## src/rtl/sound_pkg.sv

```systemverilog
// Shared types and constants for the sound store playback path.
package sound_pkg;

    localparam int DEPTH_WORDS    = 500;
    localparam int BYTES_PER_WORD = 4;

    typedef enum logic [1:0] {
        ST_PREFILL = 2'd0,
        ST_READY   = 2'd1,
        ST_FETCH   = 2'd2
    } play_state_e;

endpackage

```

## src/rtl/sound_fill_ctr.sv

```systemverilog
// Buffer fill tracker: assembles writer byte strobes into whole words and
// keeps the count of buffered words, flagging words that arrive into a full buffer.
module sound_fill_ctr
    import sound_pkg::*;
#(
    parameter int DEPTH = DEPTH_WORDS,
    parameter int LW    = 10
) (
    input  logic          clock,
    input  logic          reset,
    input  logic          byte_wr,
    input  logic          word_sub,
    input  logic          clear_flags,
    output logic [LW-1:0] level,
    output logic          overrun
);

    localparam logic [1:0] LAST_PHASE = 2'(BYTES_PER_WORD - 1);

    logic [1:0]    phase_q, phase_d;
    logic [LW-1:0] level_q, level_d;
    logic          overrun_q, overrun_d;
    logic          word_add_s;
    logic          full_add_s;

    assign word_add_s = byte_wr && (phase_q == LAST_PHASE);

    // Next byte phase, word count and sticky overrun flag.
    always_comb begin
        phase_d    = phase_q;
        level_d    = level_q;
        full_add_s = 1'b0;
        if (byte_wr) begin
            phase_d = phase_q + 2'd1;
        end else begin
            phase_d = phase_q;
        end
        // A word completing into a full buffer is lost; the count saturates.
        if (word_add_s && !word_sub) begin
            if (level_q == LW'(DEPTH)) begin
                full_add_s = 1'b1;
            end else begin
                level_d = level_q + LW'(1);
            end
        end else if (word_sub && !word_add_s && (level_q != '0)) begin
            level_d = level_q - LW'(1);
        end else begin
            level_d = level_q;
        end
        if (clear_flags) begin
            overrun_d = 1'b0;
        end else begin
            overrun_d = overrun_q | full_add_s;
        end
    end

    // Fill-tracking state registers.
    always_ff @(posedge clock or posedge reset) begin
        if (reset) begin
            phase_q   <= 2'd0;
            level_q   <= '0;
            overrun_q <= 1'b0;
        end else begin
            phase_q   <= phase_d;
            level_q   <= level_d;
            overrun_q <= overrun_d;
        end
    end

    assign level   = level_q;
    assign overrun = overrun_q;

endmodule

```

## src/rtl/sound_play_sched.sv

```systemverilog
// Playback scheduler: prefills the sound buffer, then fetches one word per codec
// frame from the RAM read port and presents it as left/right samples.
module sound_play_sched
    import sound_pkg::*;
#(
    parameter int DEPTH   = DEPTH_WORDS,
    parameter int PREFILL = 250,
    parameter int RD_LAT  = 2,
    parameter int AW      = 9
) (
    input  logic          clock,
    input  logic          reset,
    input  logic          enable,
    input  logic          byte_wr,
    input  logic          frame,
    input  logic          clear_flags,
    output logic [AW-1:0] rdaddress,
    input  logic [31:0]   q,
    output logic [15:0]   left,
    output logic [15:0]   right,
    output logic          sample_valid,
    output logic [9:0]    level,
    output logic          playing,
    output logic          underrun,
    output logic          overrun
);

    localparam int CW = (RD_LAT > 0) ? $clog2(RD_LAT + 1) : 1;

    play_state_e   state_q, state_d;
    logic [CW-1:0] wait_q, wait_d;
    logic [AW-1:0] addr_q, addr_d;
    logic [15:0]   left_q, left_d;
    logic [15:0]   right_q, right_d;
    logic          valid_q, valid_d;
    logic          playing_q;
    logic          underrun_q, underrun_d;
    logic          under_set_s;
    logic          word_sub_s;
    logic [9:0]    level_s;

    sound_fill_ctr #(
        .DEPTH (DEPTH),
        .LW    (10)
    ) u_fill (
        .clock       (clock),
        .reset       (reset),
        .byte_wr     (byte_wr),
        .word_sub    (word_sub_s),
        .clear_flags (clear_flags),
        .level       (level_s),
        .overrun     (overrun)
    );

    // Playback FSM: next state, fetch timing, sample capture and pointer advance.
    always_comb begin
        state_d     = state_q;
        wait_d      = wait_q;
        addr_d      = addr_q;
        left_d      = left_q;
        right_d     = right_q;
        valid_d     = 1'b0;
        under_set_s = 1'b0;
        word_sub_s  = 1'b0;
        case (state_q)
            ST_PREFILL: begin
                if (enable && (level_s >= 10'(PREFILL))) begin
                    state_d = ST_READY;
                end else begin
                    state_d = ST_PREFILL;
                end
            end
            ST_READY: begin
                if (!enable) begin
                    state_d = ST_PREFILL;
                end else if (frame && (level_s != '0)) begin
                    wait_d  = CW'(RD_LAT);
                    state_d = ST_FETCH;
                end else if (frame) begin
                    // Starved frame: emit silence and rebuild the prefill margin.
                    under_set_s = 1'b1;
                    left_d      = 16'h0000;
                    right_d     = 16'h0000;
                    valid_d     = 1'b1;
                    state_d     = ST_PREFILL;
                end else begin
                    state_d = ST_READY;
                end
            end
            ST_FETCH: begin
                // The word is consumed on the issue cycle even if the fetch is later abandoned.
                word_sub_s = (wait_q == CW'(RD_LAT));
                if (!enable) begin
                    state_d = ST_PREFILL;
                end else if (wait_q == '0) begin
                    left_d  = q[15:0];
                    right_d = q[31:16];
                    valid_d = 1'b1;
                    addr_d  = (addr_q == AW'(DEPTH - 1)) ? '0 : addr_q + AW'(1);
                    state_d = ST_READY;
                end else begin
                    wait_d  = wait_q - CW'(1);
                    state_d = ST_FETCH;
                end
            end
            default: begin
                state_d = ST_PREFILL;
            end
        endcase
        if (clear_flags) begin
            underrun_d = 1'b0;
        end else begin
            underrun_d = underrun_q | under_set_s;
        end
    end

    // Scheduler state and output registers.
    always_ff @(posedge clock or posedge reset) begin
        if (reset) begin
            state_q    <= ST_PREFILL;
            wait_q     <= '0;
            addr_q     <= '0;
            left_q     <= 16'h0000;
            right_q    <= 16'h0000;
            valid_q    <= 1'b0;
            playing_q  <= 1'b0;
            underrun_q <= 1'b0;
        end else begin
            state_q    <= state_d;
            wait_q     <= wait_d;
            addr_q     <= addr_d;
            left_q     <= left_d;
            right_q    <= right_d;
            valid_q    <= valid_d;
            playing_q  <= (state_d != ST_PREFILL);
            underrun_q <= underrun_d;
        end
    end

    assign rdaddress    = addr_q;
    assign left         = left_q;
    assign right        = right_q;
    assign sample_valid = valid_q;
    assign level        = level_s;
    assign playing      = playing_q;
    assign underrun     = underrun_q;

endmodule
```

## config.mk

```make
export PLATFORM = asap7
export DESIGN_NAME = sound_play_sched
export DESIGN_NICKNAME = d
export VERILOG_FILES = /design/src/rtl/sound_pkg.sv /design/src/rtl/sound_fill_ctr.sv /design/src/rtl/sound_play_sched.sv
export SDC_FILE = /design/constraint.sdc
export NUM_CORES = 1
export LEC_CHECK = 0
export BUFFER_PORTS_ARGS = -buffer_cell BUFx2_ASAP7_75t_R
export CORE_ASPECT_RATIO = 0.8
export CORE_MARGIN = 1.5
export CORE_UTILIZATION = 48
export CORNER = TC
export DETAILED_ROUTE_END_ITERATION = 7
export PLACE_DENSITY = 0.88
export SLEW_MARGIN = 10
export SYNTH_ARGS = -nofsm -noshare
export SYNTH_HDL_FRONTEND = slang
export SYNTH_SLANG_ARGS = --single-unit
```

## constraint.sdc

```tcl
# times in ps, capacitances in fF
create_clock -name clock -period 360 [get_ports clock]
set_input_delay 36 -clock clock [delete_from_list [all_inputs] [get_ports clock]]
set_output_delay 36 -clock clock [all_outputs]
set_load 5 [all_outputs]
```

# Word level (Yosys, flattened, before mapping)
# Cells that the tools add are included.
dict set report op_classes {
  n_eq_ne 14
  reduce_logical 18
  n_mux 37
  n_bitwise 2
  magnitude_cmp 1
  add_sub_neg 5
}
# operator count
set op_table {}
lappend op_table {{$mux W16} 7}
lappend op_table {{$pmux W16 S2} 2}
lappend op_table {{$mux W10} 3}
lappend op_table {{$mux W2} 8}
lappend op_table {{$ne A2 B2 Y1 const B} 8}
lappend op_table {{$mux W1} 13}
lappend op_table {{$add A10 B1 Y10 const B} 1}
lappend op_table {{$eq A10 B9 Y1 const B} 1}
lappend op_table {{$ge A10 B8 Y1 const B} 1}
lappend op_table {{$reduce_bool A10 Y1} 1}
lappend op_table {{$sub A10 B1 Y10 const B} 1}
lappend op_table {{$add A9 B1 Y9 const B} 1}
lappend op_table {{$eq A9 B9 Y1 const B} 1}
lappend op_table {{$mux W9} 1}
lappend op_table {{$eq A2 B2 Y1 const B} 3}
lappend op_table {{$logic_and A1 B1 Y1} 6}
lappend op_table {{$pmux W2 S3} 1}
lappend op_table {{$reduce_and A6 Y1} 1}
lappend op_table {{$reduce_bool A2 Y1} 3}
lappend op_table {{$reduce_and A5 Y1} 1}
lappend op_table {{$logic_not A2 Y1} 2}
lappend op_table {{$pmux W2 S2} 1}
lappend op_table {{$reduce_and A3 Y1} 1}
lappend op_table {{$add A2 B1 Y2 const B} 1}
lappend op_table {{other kinds (6)} 8}
dict set report totals {
  register_bits 61
  in_bits 38
  wordCells 88
  out_inout_bits 55
}

# Logic depth before layout (Yosys ltp)
# Gate-level depths: netlist (run 1).
dict set report depth {
  ltp_word 7
  mapped_depth 10
  ltp_nobuf 10
}

# Cells and area by module
# A second synthesis (run 1) with hierarchy kept.
dict set report unflattened {
  cells_unflattened 363
  hier_area_um2 49.353
}
# mod seq_area_each_um2 area_each_um2 instances cells_per_inst
set modules_own_cells {}
lappend modules_own_cells {sound_play_sched 18.196 35.342 1 263}
lappend modules_own_cells {sound_fill_ctr 4.928 14.011 1 100}

# Worst setup path before layout (run 1)
# Ideal clock, no wire load.
dict set report synth_path {
  path_type {reg2reg}
  from {register state_q[1]}
  to {register u_fill.level_q[8] (netlist: u_fill.level[8])}
  path_buffers 0
  synth_period_minus_slack_ps 385.8
  setup_ps 19.0
  path_stages_with_launch 10
  t_required_ps 341.0
  slack_ps -25.8
  arrival_time_ps 366.8
  path_cell_list {DFFASRHQNx1 -> INVx1 -> AND4x1 -> NOR2x2 -> INVx2 -> FAx1 -> OR3x1 -> OR5x1 -> AO21x1 -> XNOR2x2}
}
dict set report synth_between {
  elab_chain_len 6
  elab_cells_between_ends 10
  cone_classes {eq/ne: 2; mux: 2; reduce/logical: 6}
}
# element line_no
set synth_lines {}
lappend synth_lines {{start: declaration} sound_play_sched.sv:30} ;# play_state_e state_q, state_d;
lappend synth_lines {{start signal: assignment} sound_play_sched.sv:129} ;# state_q <= state_d;
lappend synth_lines {{$eq A2 B2 Y1 *} sound_play_sched.sv:65} ;# case (state_q)
lappend synth_lines {{$mux W1 *} sound_play_sched.sv:65}
lappend synth_lines {{$logic_not A1 Y1 / $logic_and A1 B1 Y1 (equally long branches)} {sound_fill_ctr.sv:39, sound_fill_ctr.sv:45}}
lappend synth_lines {{$logic_and A1 B1 Y1 (on tied branches)} {sound_fill_ctr.sv:39, sound_fill_ctr.sv:45}}
lappend synth_lines {{$ne A2 B2 Y1 (no line) / $reduce_bool A2 Y1 (equally long branches)} --}
lappend synth_lines {{$reduce_and A2 Y1 (no line)} --}
lappend synth_lines {{end signal: assignment} sound_fill_ctr.sv:65} ;# level_q <= level_d;
lappend synth_lines {{end: declaration} sound_fill_ctr.sv:21} ;# logic [LW-1:0] level_q, level_d;
# Mark *: on every way between the ends. The rest lies on a longest branch, timed or not.
# A chain may end at the register's enable or synchronous reset.

# Final worst setup path (run 1)
# Ends and elaborated chain as after synthesis.

==> flow_metrics.tcl, run 1 <==
set metrics [dict create \
    grt_use_total_pct 7.27 \
    yosysSeqAreaShare_pct 51.9 \
    max_stage_delay_ps 74 \
    gp_congestion 0.554 \
    setup_viol_count_final 0 \
    yosys_warnings 1 \
    antennaDiodeCount 0 \
    cp-start-kind "flip-flop" \
    power_per_cell_area_mw_per_mm2 10800 \
    slew_headroom_pct 20.4 \
    worstSkewPairLatency_ps 62 \
    gr-total-overflow 0 \
    crit_fanout 5 \
    die_area_um2 160 \
    grt_pass1_wl_um 1530 \
    dpl_worst_slack_ps 11.2 \
    drive_above_1_share_pct 33.3 \
    p_leak_nw 43.5 \
    crit_required_ps 404 \
    rsz0062_at_grt "false" \
    initialDrtViolationCount 90 \
    io_buffer_count 92 \
    routedWlPerCell_um 1.73 \
    combPwrFrac_pct 43.1 \
    clock.fmax_mhz 2830 \
    fin_ws_ps 6.83 \
    synth_seq_cells 61 \
    grt_pass1_vias 3069 \
    synth_area_um2 44.5 \
    critPathArrivalTime_ps 397 \
    maxSlewViolCount 0 \
    power_uw 628 \
    drt-m2-wl_um 368 \
    cts_tree "built" \
    crit_path_top_delay_cell "DFFASRHQNx1" \
    ios 93 \
    holdCritPathClass "in2reg" \
    switching_power_uw 270 \
    root_buffer "BUFx4" \
    area_growth_pct 30.0 \
    path_clk_slew_ps 23 \
    drv_cap 0 \
    wl_m3_um 426 \
    peakVddDrop_uv 5490 \
    final_common_cell "BUFx2" \
    ctsResizeCount 0 \
    status "completed" \
    hold_viol_final 0 \
    vias_per_cell 6.28 \
    p_int_uw 359 \
    dpl.hpwl_um 738 \
    core_um2 89.9 \
    fin_crit_sh_pct 98.1 \
    rows 31 \
    avgSynthCellArea_um2 0.140 \
    grt_max_degree 62 \
    vias 3469 \
    fin_crit_ps 353 \
    tns_ps 0 \
    wirelength_um 957 \
    cts_made_buffers 9 \
    fin_util_pct 64.4 \
    swShare_pct 42.9 \
    final_cell_mix "95 x BUFx2, 66 x INVx1, 61 x DFFASRHQNx1, 61 x TIEHIx1, 44 x AO21x1" \
    routed-wl-m4_um 111 \
    finalClockSkew_ps 4.18 \
    synth.distinct_cells 27 \
    end_kind "flip-flop" \
    cp_cell_sequence "INVx2 -> AND4x2 -> NOR2x2 -> INVx3 -> FAx1 -> OR3x1 -> OR5x1 -> AO21x1 -> XNOR2x2" \
    fp.dieW_um 13.8 \
    htreeDepth 3 \
    dieHeight_um 11.6 \
    first_pass_iters 3 \
    drc 0 \
    crit_type "reg2reg" \
    ant_nets 0 \
    seqPwrFrac_pct 33.9 \
    synthCells 319 \
    worst_slew_pin_slew_ps 255 \
    pwr-share-clk_pct 23.1 \
    start_util_pct 49.5 \
    layout.nets 524 \
    cts.sinks 61 \
    clock_path_buffers 2 \
]
worst max-delay path: cells and delay by family (launching register included):
kind / cells / cell delay (ps)
and+or+nand+nor: 4 / 150
DFF: 1 / 74
buffers and inverters: 2 / 33
xor gates and xnor gates: 1 / 29
adders and majority gates: 1 / 26
AOI/OAI and AO/OA: 1 / 23
routing by layer:
metal	global-route usage, %	part of all wire, %
M7	0	0
M6	0	0
M5	2.45	5.3
M4	3.00	12
M3	13.1	45
M2	17.3	38
state kept, by name (all words and copies together) (netlist names):
signal          flops
u_fill.phase_q      2
u_fill.overrun      1
wait_q              2
underrun            1
state_q             2
playing             1
u_fill.level       10
right              16
left               16
sample_valid        1
rdaddress           9
layout make-up:
type | count | area, um^2
Clock buffer | 10 | 1.12
Clock inverter | 6 | 0.744
Tie cell | 61 | 2.67
Timing Repair Buffer | 107 | 7.98
Tap cell | 62 | 1.81
Inverter | 70 | 3.13
Fill cell | 472 | 32.0
Sequential cell | 61 | 23.1
Multi-Input combinational cell | 175 | 17.3
synthesized netlist by cell type (all sizes together):
cell | number | area, um^2
AND2 | 6 | 0.525
AND3 | 43 | 3.76
AND4 | 3 | 0.306
AO21 | 45 | 3.95
AO32 | 1 | 0.117
AOI21 | 3 | 0.350
BUF | 12 | 0.962
DFFASRHQN | 61 | 23.1
FA | 1 | 0.204
INV | 70 | 3.09
NAND2 | 10 | 0.875
NAND3 | 1 | 0.160
NOR2 | 7 | 0.671
OA21 | 5 | 0.510
OA211 | 2 | 0.233
OAI21 | 3 | 0.350
OR2 | 6 | 0.525
OR3 | 10 | 0.875
OR4 | 7 | 0.714
OR5 | 8 | 0.933
TIEHI | 1 | 0.0437
XNOR2 | 14 | 2.25
logic make-up (layout without fill, tap and decap cells):
logic type,count (synthesis),count (layout),share of synthesized area [%]
AOI/OAI and AO/OA,59,59,12.4
xor gates and xnor gates,14,14,5.04
adders and majority gates,1,1,0.458
buffers and inverters,82,193,9.10
DFF,61,61,51.9
other,1,61,0.0982
and+or+nand+nor,101,101,21.0
power groups by stage:
stage	sequential [mW]	clock, mW	combinational, mW
detailed placement	0.217	0	0.268
finish	0.213	0.145	0.271
global placement	0.216	0	0.265
CTS	0.213	0.147	0.269
floorplan	0.212	0	0.209
global route	0.215	0.154	0.283
path summary, 6_finish.rpt:
check	startpoint	end	slack, ps	cells after the start
max	state_q[1]	u_fill.level[8]	7	9
min	q[17]	right[1]	3	3
max reg2reg	state_q[1]	u_fill.level[8]	7	9
min reg2reg	underrun	underrun	68	3
max in group asynchronous	reset	left[3]	277	2
min in group asynchronous	reset	rdaddress[5]	32	2
stage by stage:
stage               area (um^2)  cells  hold WS, ps
finish                     57.9    552         3.13
global route               57.9    552        0.811
CTS                        57.7    549        0.886
detailed placement         55.7    532         53.6
global placement           55.7    532         53.1
floorplan                  47.2    379         32.9
timing repair:
action,in CTS,in global routing
hold endpoints to repair,2,2
hold buffers,1,2
setup endpoints to repair,0,1
setup buffers,0,1
No activity file was read; power rests on OpenSTA's default activity.
==> inputs of run 2 (changes only) <==
==> constraint.sdc (replaced) <==
# times in ps, capacitances in fF
create_clock -name clock -period 360 [get_ports clock]
set_input_delay 72 -clock clock [delete_from_list [all_inputs] [get_ports clock]]
set_output_delay 72 -clock clock [all_outputs]
set_load 5 [all_outputs]
==> run 2 against run 1 <==
  * Fmax rose by 1.3%
  * Wire length rose by 3.9%
  * Sequential power barely moved
  * Critical endpoint unchanged
  * Critical path type unchanged
  * Largest power group unchanged
==> flow_metrics.tcl, run 2 (same netlist as run 1, synthesis figures left out) <==
set metrics [dict create \
    end_kind "flip-flop" \
    crit_required_ps 405 \
    combPwrFrac_pct 43.7 \
    fin_ws_ps 11.5 \
    final_cell_mix "92 x BUFx2, 66 x INVx1, 61 x DFFASRHQNx1, 61 x TIEHIx1, 44 x AO21x1" \
    drive_above_1_share_pct 33.5 \
    crit_path_top_delay_cell "DFFASRHQNx1" \
    ios 93 \
    power_uw 638 \
    swShare_pct 42.9 \
    cts_tree "built" \
    grt_use_total_pct 7.52 \
    critPathArrivalTime_ps 393 \
    rsz0062_at_grt "false" \
    wirelength_um 994 \
    finalNonFillerCells 554 \
    maxSlewViolCount 0 \
    finalClockSkew_ps 3.77 \
    hold_viol_final 0 \
    path_clk_slew_ps 22 \
    routedWlPerCell_um 1.79 \
    setup_viol_count_final 0 \
    max_stage_delay_ps 72 \
    p_leak_nw 44.1 \
    slew_headroom_pct 58.9 \
    seqPwrFrac_pct 33.4 \
    tns_ps 0 \
    cts_made_buffers 9 \
    peakVddDrop_uv 4040 \
    cts.sinks 61 \
    worstSkewPairLatency_ps 62 \
    crit_type "reg2reg" \
    grt_pass1_wl_um 1570 \
    reg2reg_from "state_q[1]" \
    final_common_cell "BUFx2" \
    post-place-cells 535 \
    power_per_cell_area_mw_per_mm2 11000 \
    pwr-share-clk_pct 22.9 \
    whs_path_depth 2 \
    dpl.hpwl_um 774 \
    layout.nets 526 \
    clock_path_buffers 2 \
    r2r_end "u_fill.level[8]" \
    hold_end "underrun" \
    die_area_um2 160 \
    worst_slew_pin_slew_ps 131 \
    status "completed" \
    antennaDiodeCount 0 \
    start_util_pct 49.5 \
    io_buffer_count 92 \
    rows 31 \
    area_growth_pct 30.2 \
    cp_cell_sequence "INVx2 -> AND4x2 -> NOR2x2 -> INVx3 -> FAx1 -> BUFx3 -> AND3x1 -> NAND2x1 -> OR4x1 -> AO21x1 -> XNOR2x2" \
    vias_per_cell 6.25 \
    gp_congestion 0.536 \
    crit_family "simple AND/OR/NAND/NOR gates" \
    fin_crit_sh_pct 96.8 \
    r2r_slack_ps 12 \
    gr-total-overflow 0 \
    worstHoldStart "clear_flags" \
    crit_fanout 5 \
    drv_cap 0 \
    core_um2 89.9 \
    p_int_uw 364 \
    ant_nets 0 \
    grt_pass1_vias 3244 \
    reg2reg_depth 11 \
    holdCritPathClass "in2reg" \
    drc 0 \
    initialDrtViolationCount 81 \
    dpl_worst_slack_ps 0.440 \
    dieHeight_um 11.6 \
    switching_power_uw 273 \
    cp-start-kind "flip-flop" \
    first_pass_iters 3 \
    clock.fmax_mhz 2870 \
    grt_max_degree 35 \
    htreeDepth 3 \
    critPathLaunch "state_q[1]" \
    vias 3463 \
    fp.dieW_um 13.8 \
    fin_crit_ps 348 \
    path_buf_inv 3 \
    root_buffer "BUFx4" \
]
==> run 2: cell types whose count changed in the layout (fill, tap and decap cells not counted), sizes merged <==
cell     before  now
INV          75   76
BUF         117  119
CKINVDC       1    0
==> run 2: final cells by class <==
class                           instances  area (um^2)
Clock buffer                           10         1.12
Clock inverter                          6        0.554
Fill cell                             477         32.0
Inverter                               70         3.13
Multi-Input combinational cell        175         17.3
Sequential cell                        61         23.1
Tap cell                               62         1.81
Tie cell                               61         2.67
Timing Repair Buffer                  109         8.25
==> run 2: stage by stage <==
stage                     area (um^2)  hold slack, ps  util (%)
final                            58.0            21.7      64.5
after global routing             58.0            19.5      64.5
after CTS                        57.7            20.5      64.2
after detailed placement         56.0            69.7      62.3
after global placement           56.0            68.9      62.3
after floorplan                  47.2            64.4         -
==> run 2: how the worst max path moves through the flow <==
stage / to / slack [ps] / cells past startpoint
finish: u_fill.level[8] / 12 / 11
global route: u_fill.level[8] / 2 / 11
CTS: u_fill.level[8] / 2 / 9
detailed placement: u_fill.level[8] / 0.4 / 11
global placement: u_fill.level[8] / 6 / 11
floorplan: u_fill.level[8] / -9 / 9
==> run 2: what timing repair did <==
item | CTS | global route
gates resized for setup | 0 | 0
setup buffers | 0 | 3
endpoints found under the setup margin | 0 | 2
hold buffers | 0 | 0
==> run 2: routing by layer <==
layer,part of all wire (%),track usage [%],routed length [um],up-vias
M6,0,0,0,0
M3,45,14.0,451,249
M4,11,2.98,107,50
M5,5.3,2.50,53,0
M1,-,-,-,1311
M2,38,17.5,382,1853
M7,0,0,0,-
==> run 2: power groups by stage <==
stage | Clock (mW) | Sequential, mW | Combinational (mW)
after floorplan | 0 | 0.212 | 0.209
after global placement | 0 | 0.216 | 0.267
after detailed placement | 0 | 0.217 | 0.272
after CTS | 0.149 | 0.212 | 0.272
after global routing | 0.155 | 0.215 | 0.291
final | 0.146 | 0.213 | 0.279
==> inputs of run 3 (changes only) <==
--- a/config.mk
+++ b/config.mk
@@ -12,6 +12,7 @@
 export CORNER = TC
 export DETAILED_ROUTE_END_ITERATION = 7
 export PLACE_DENSITY = 0.88
+export SETUP_SLACK_MARGIN = 30.0
 export SLEW_MARGIN = 10
 export SYNTH_ARGS = -nofsm -noshare
 export SYNTH_HDL_FRONTEND = slang
==> run 3 against run 2 <==
  * Clock skew increased by 1.0 ps
  * Global-route usage decreased by 0.17 points
  * Register-to-register slack better by 12 ps
  * Clock power rose by 5%
  * Hold slack improved by 0.15 ps
  * Worst setup slack gained 12 ps
  * Highest routed layer unchanged
  * Final cell count is 0.36% higher
  * Power up 1.5%
  * Fmax up 3.5%
  * Die area is the same
  * Non-clock buffer count rose by 2
  * Sequential share of layout area shrank 0.23 points
  * Critical path type unchanged
==> flow_metrics.tcl, run 3 (same netlist as run 1, synthesis figures left out) <==
set metrics [dict create \
    routedWlPerCell_um 1.75 \
    cts_made_buffers 9 \
    dpl_worst_slack_ps 6.47 \
    maxSlewViolCount 0 \
    fp.dieW_um 13.8 \
    drc 0 \
    fin_ws_ps 23.4 \
    core_um2 89.9 \
    clock_path_buffers 2 \
    first_pass_iters 4 \
    die_area_um2 160 \
    worst_slew_pin_slew_ps 142 \
    drive_above_1_share_pct 33.8 \
    start_util_pct 49.5 \
    rsz0062_at_grt "true" \
    end_kind "flip-flop" \
    vias_per_cell 6.26 \
    cp-start-kind "flip-flop" \
    grt_use_total_pct 7.34 \
    fin_util_pct 64.8 \
    peakVddDrop_uv 4760 \
    htreeDepth 3 \
    p_leak_nw 44.8 \
    hold_viol_final 0 \
    pwr-share-clk_pct 23.7 \
    cp_cell_sequence "INVx2 -> AND4x2 -> NOR2x2 -> INVx3 -> FAx1 -> OR3x1 -> OR5x1 -> AO21x1 -> XNOR2x2" \
    cts_tree "built" \
    switching_power_uw 269 \
    wirelength_um 972 \
    slew_headroom_pct 55.6 \
    gr-total-overflow 0 \
    finalClockSkew_ps 4.80 \
    status "completed" \
    cts_hold_buf 0 \
    crit_type "reg2reg" \
    crit_fanout 4 \
    ant_nets 0 \
    holdCritPathClass "in2reg" \
    layout.nets 528 \
    power_per_cell_area_mw_per_mm2 11100 \
    drv_cap 0 \
    cts.sinks 61 \
    p_int_uw 379 \
    rows 31 \
    setup_viol_count_final 0 \
    grt_pass1_vias 3174 \
    grt_max_degree 34 \
    path_clk_slew_ps 21 \
    fin_crit_ps 337 \
    area_growth_pct 31.0 \
    combPwrFrac_pct 43.6 \
    dieHeight_um 11.6 \
    fillers 470 \
    initialDrtViolationCount 127 \
    swShare_pct 41.5 \
    fin_crit_sh_pct 93.5 \
    antennaDiodeCount 0 \
    critPathArrivalTime_ps 380 \
    root_buffer "BUFx4" \
    crit_path_top_delay_cell "DFFASRHQNx1" \
    grt_pass1_wl_um 1550 \
    gp_congestion 0.560 \
    ios 93 \
    final_cell_mix "93 x BUFx2, 66 x INVx1, 61 x DFFASRHQNx1, 61 x TIEHIx1, 44 x AO21x1" \
    crit_required_ps 404 \
    dpl.hpwl_um 741 \
    vias 3481 \
    clock.fmax_mhz 2970 \
    worstSkewPairLatency_ps 63 \
    final_common_cell "BUFx2" \
    seqPwrFrac_pct 32.7 \
    io_buffer_count 92 \
    max_stage_delay_ps 67 \
]
run 3: path summary, 6_finish.rpt:
path                              endpoint  depth (start not counted)  slack [ps]         from
min in group asynchronous     rdaddress[4]                          2          33        reset
setup reg to reg           u_fill.level[8]                          9          23   state_q[1]
setup / recovery           u_fill.level[8]                          9          23   state_q[1]
hold reg to reg                   underrun                          3          67     underrun
hold / removal              u_fill.overrun                          2          22  clear_flags
max in group asynchronous          left[2]                          3         227        reset
run 3: what timing repair did:
item	4_1_cts	5_1_grt
resized for setup	0	1
setup endpoints to repair	3	5
pin swaps	3	3
endpoints found under the hold margin	0	0
setup buffers	3	3
run 3: power groups by stage:
| stage | sequential (mW) | clock (mW) | combinational [mW] |
|---|---|---|---|
| 2_1_floorplan | 0.212 | 0 | 0.209 |
| 3_3_place_gp | 0.216 | 0 | 0.265 |
| 3_5_place_dp | 0.217 | 0 | 0.268 |
| 4_1_cts | 0.211 | 0.156 | 0.276 |
| 5_1_grt | 0.214 | 0.163 | 0.295 |
| 6_report | 0.212 | 0.154 | 0.282 |
run 3: critical path: cells and delay by family, from the launching register on:
| kind | cells | cell delay [ps] |
|---|---|---|
| buf+inv | 2 | 25 |
| simple gates | 4 | 150 |
| flops | 1 | 67 |
| fa+ha+maj | 1 | 24 |
| compound gates | 1 | 23 |
| xor+xnor | 1 | 28 |
run 3: cell type report:
| type | instances | area, um^2 | area share (%) |
|---|---|---|---|
| Sequential cell | 61 | 23.1 | 39.7 |
| Multi-Input combinational cell | 175 | 17.3 | 29.7 |
| Timing Repair Buffer | 111 | 8.51 | 14.6 |
| Inverter | 70 | 3.13 | 5.38 |
| Tie cell | 61 | 2.67 | 4.58 |
| Tap cell | 62 | 1.81 | 3.10 |
| Clock buffer | 12 | 1.40 | 2.40 |
| Clock inverter | 4 | 0.350 | 0.600 |
run 3: per-layer routing:
layer,wire (um),global-route usage [%],up-vias
M3,453,14.2,272
M7,0,0,-
M2,371,16.8,1835
M5,51,2.47,0
M1,-,-,1315
M6,0,0,0
M4,96,2.50,59
run 3: per-stage QoR:
step	instance area [um^2]	cells	hold slack (ps)	power, mW	setup TNS [ps]
6_report	58.3	556	21.8	0.648	0
4_1_cts	58.0	553	20.8	0.643	0
5_1_grt	58.3	556	18.0	0.672	0
3_3_place_gp	56.0	534	67.3	0.481	0
3_5_place_dp	56.0	534	68.6	0.486	0
2_1_floorplan	47.2	379	64.4	0.422	-9.90
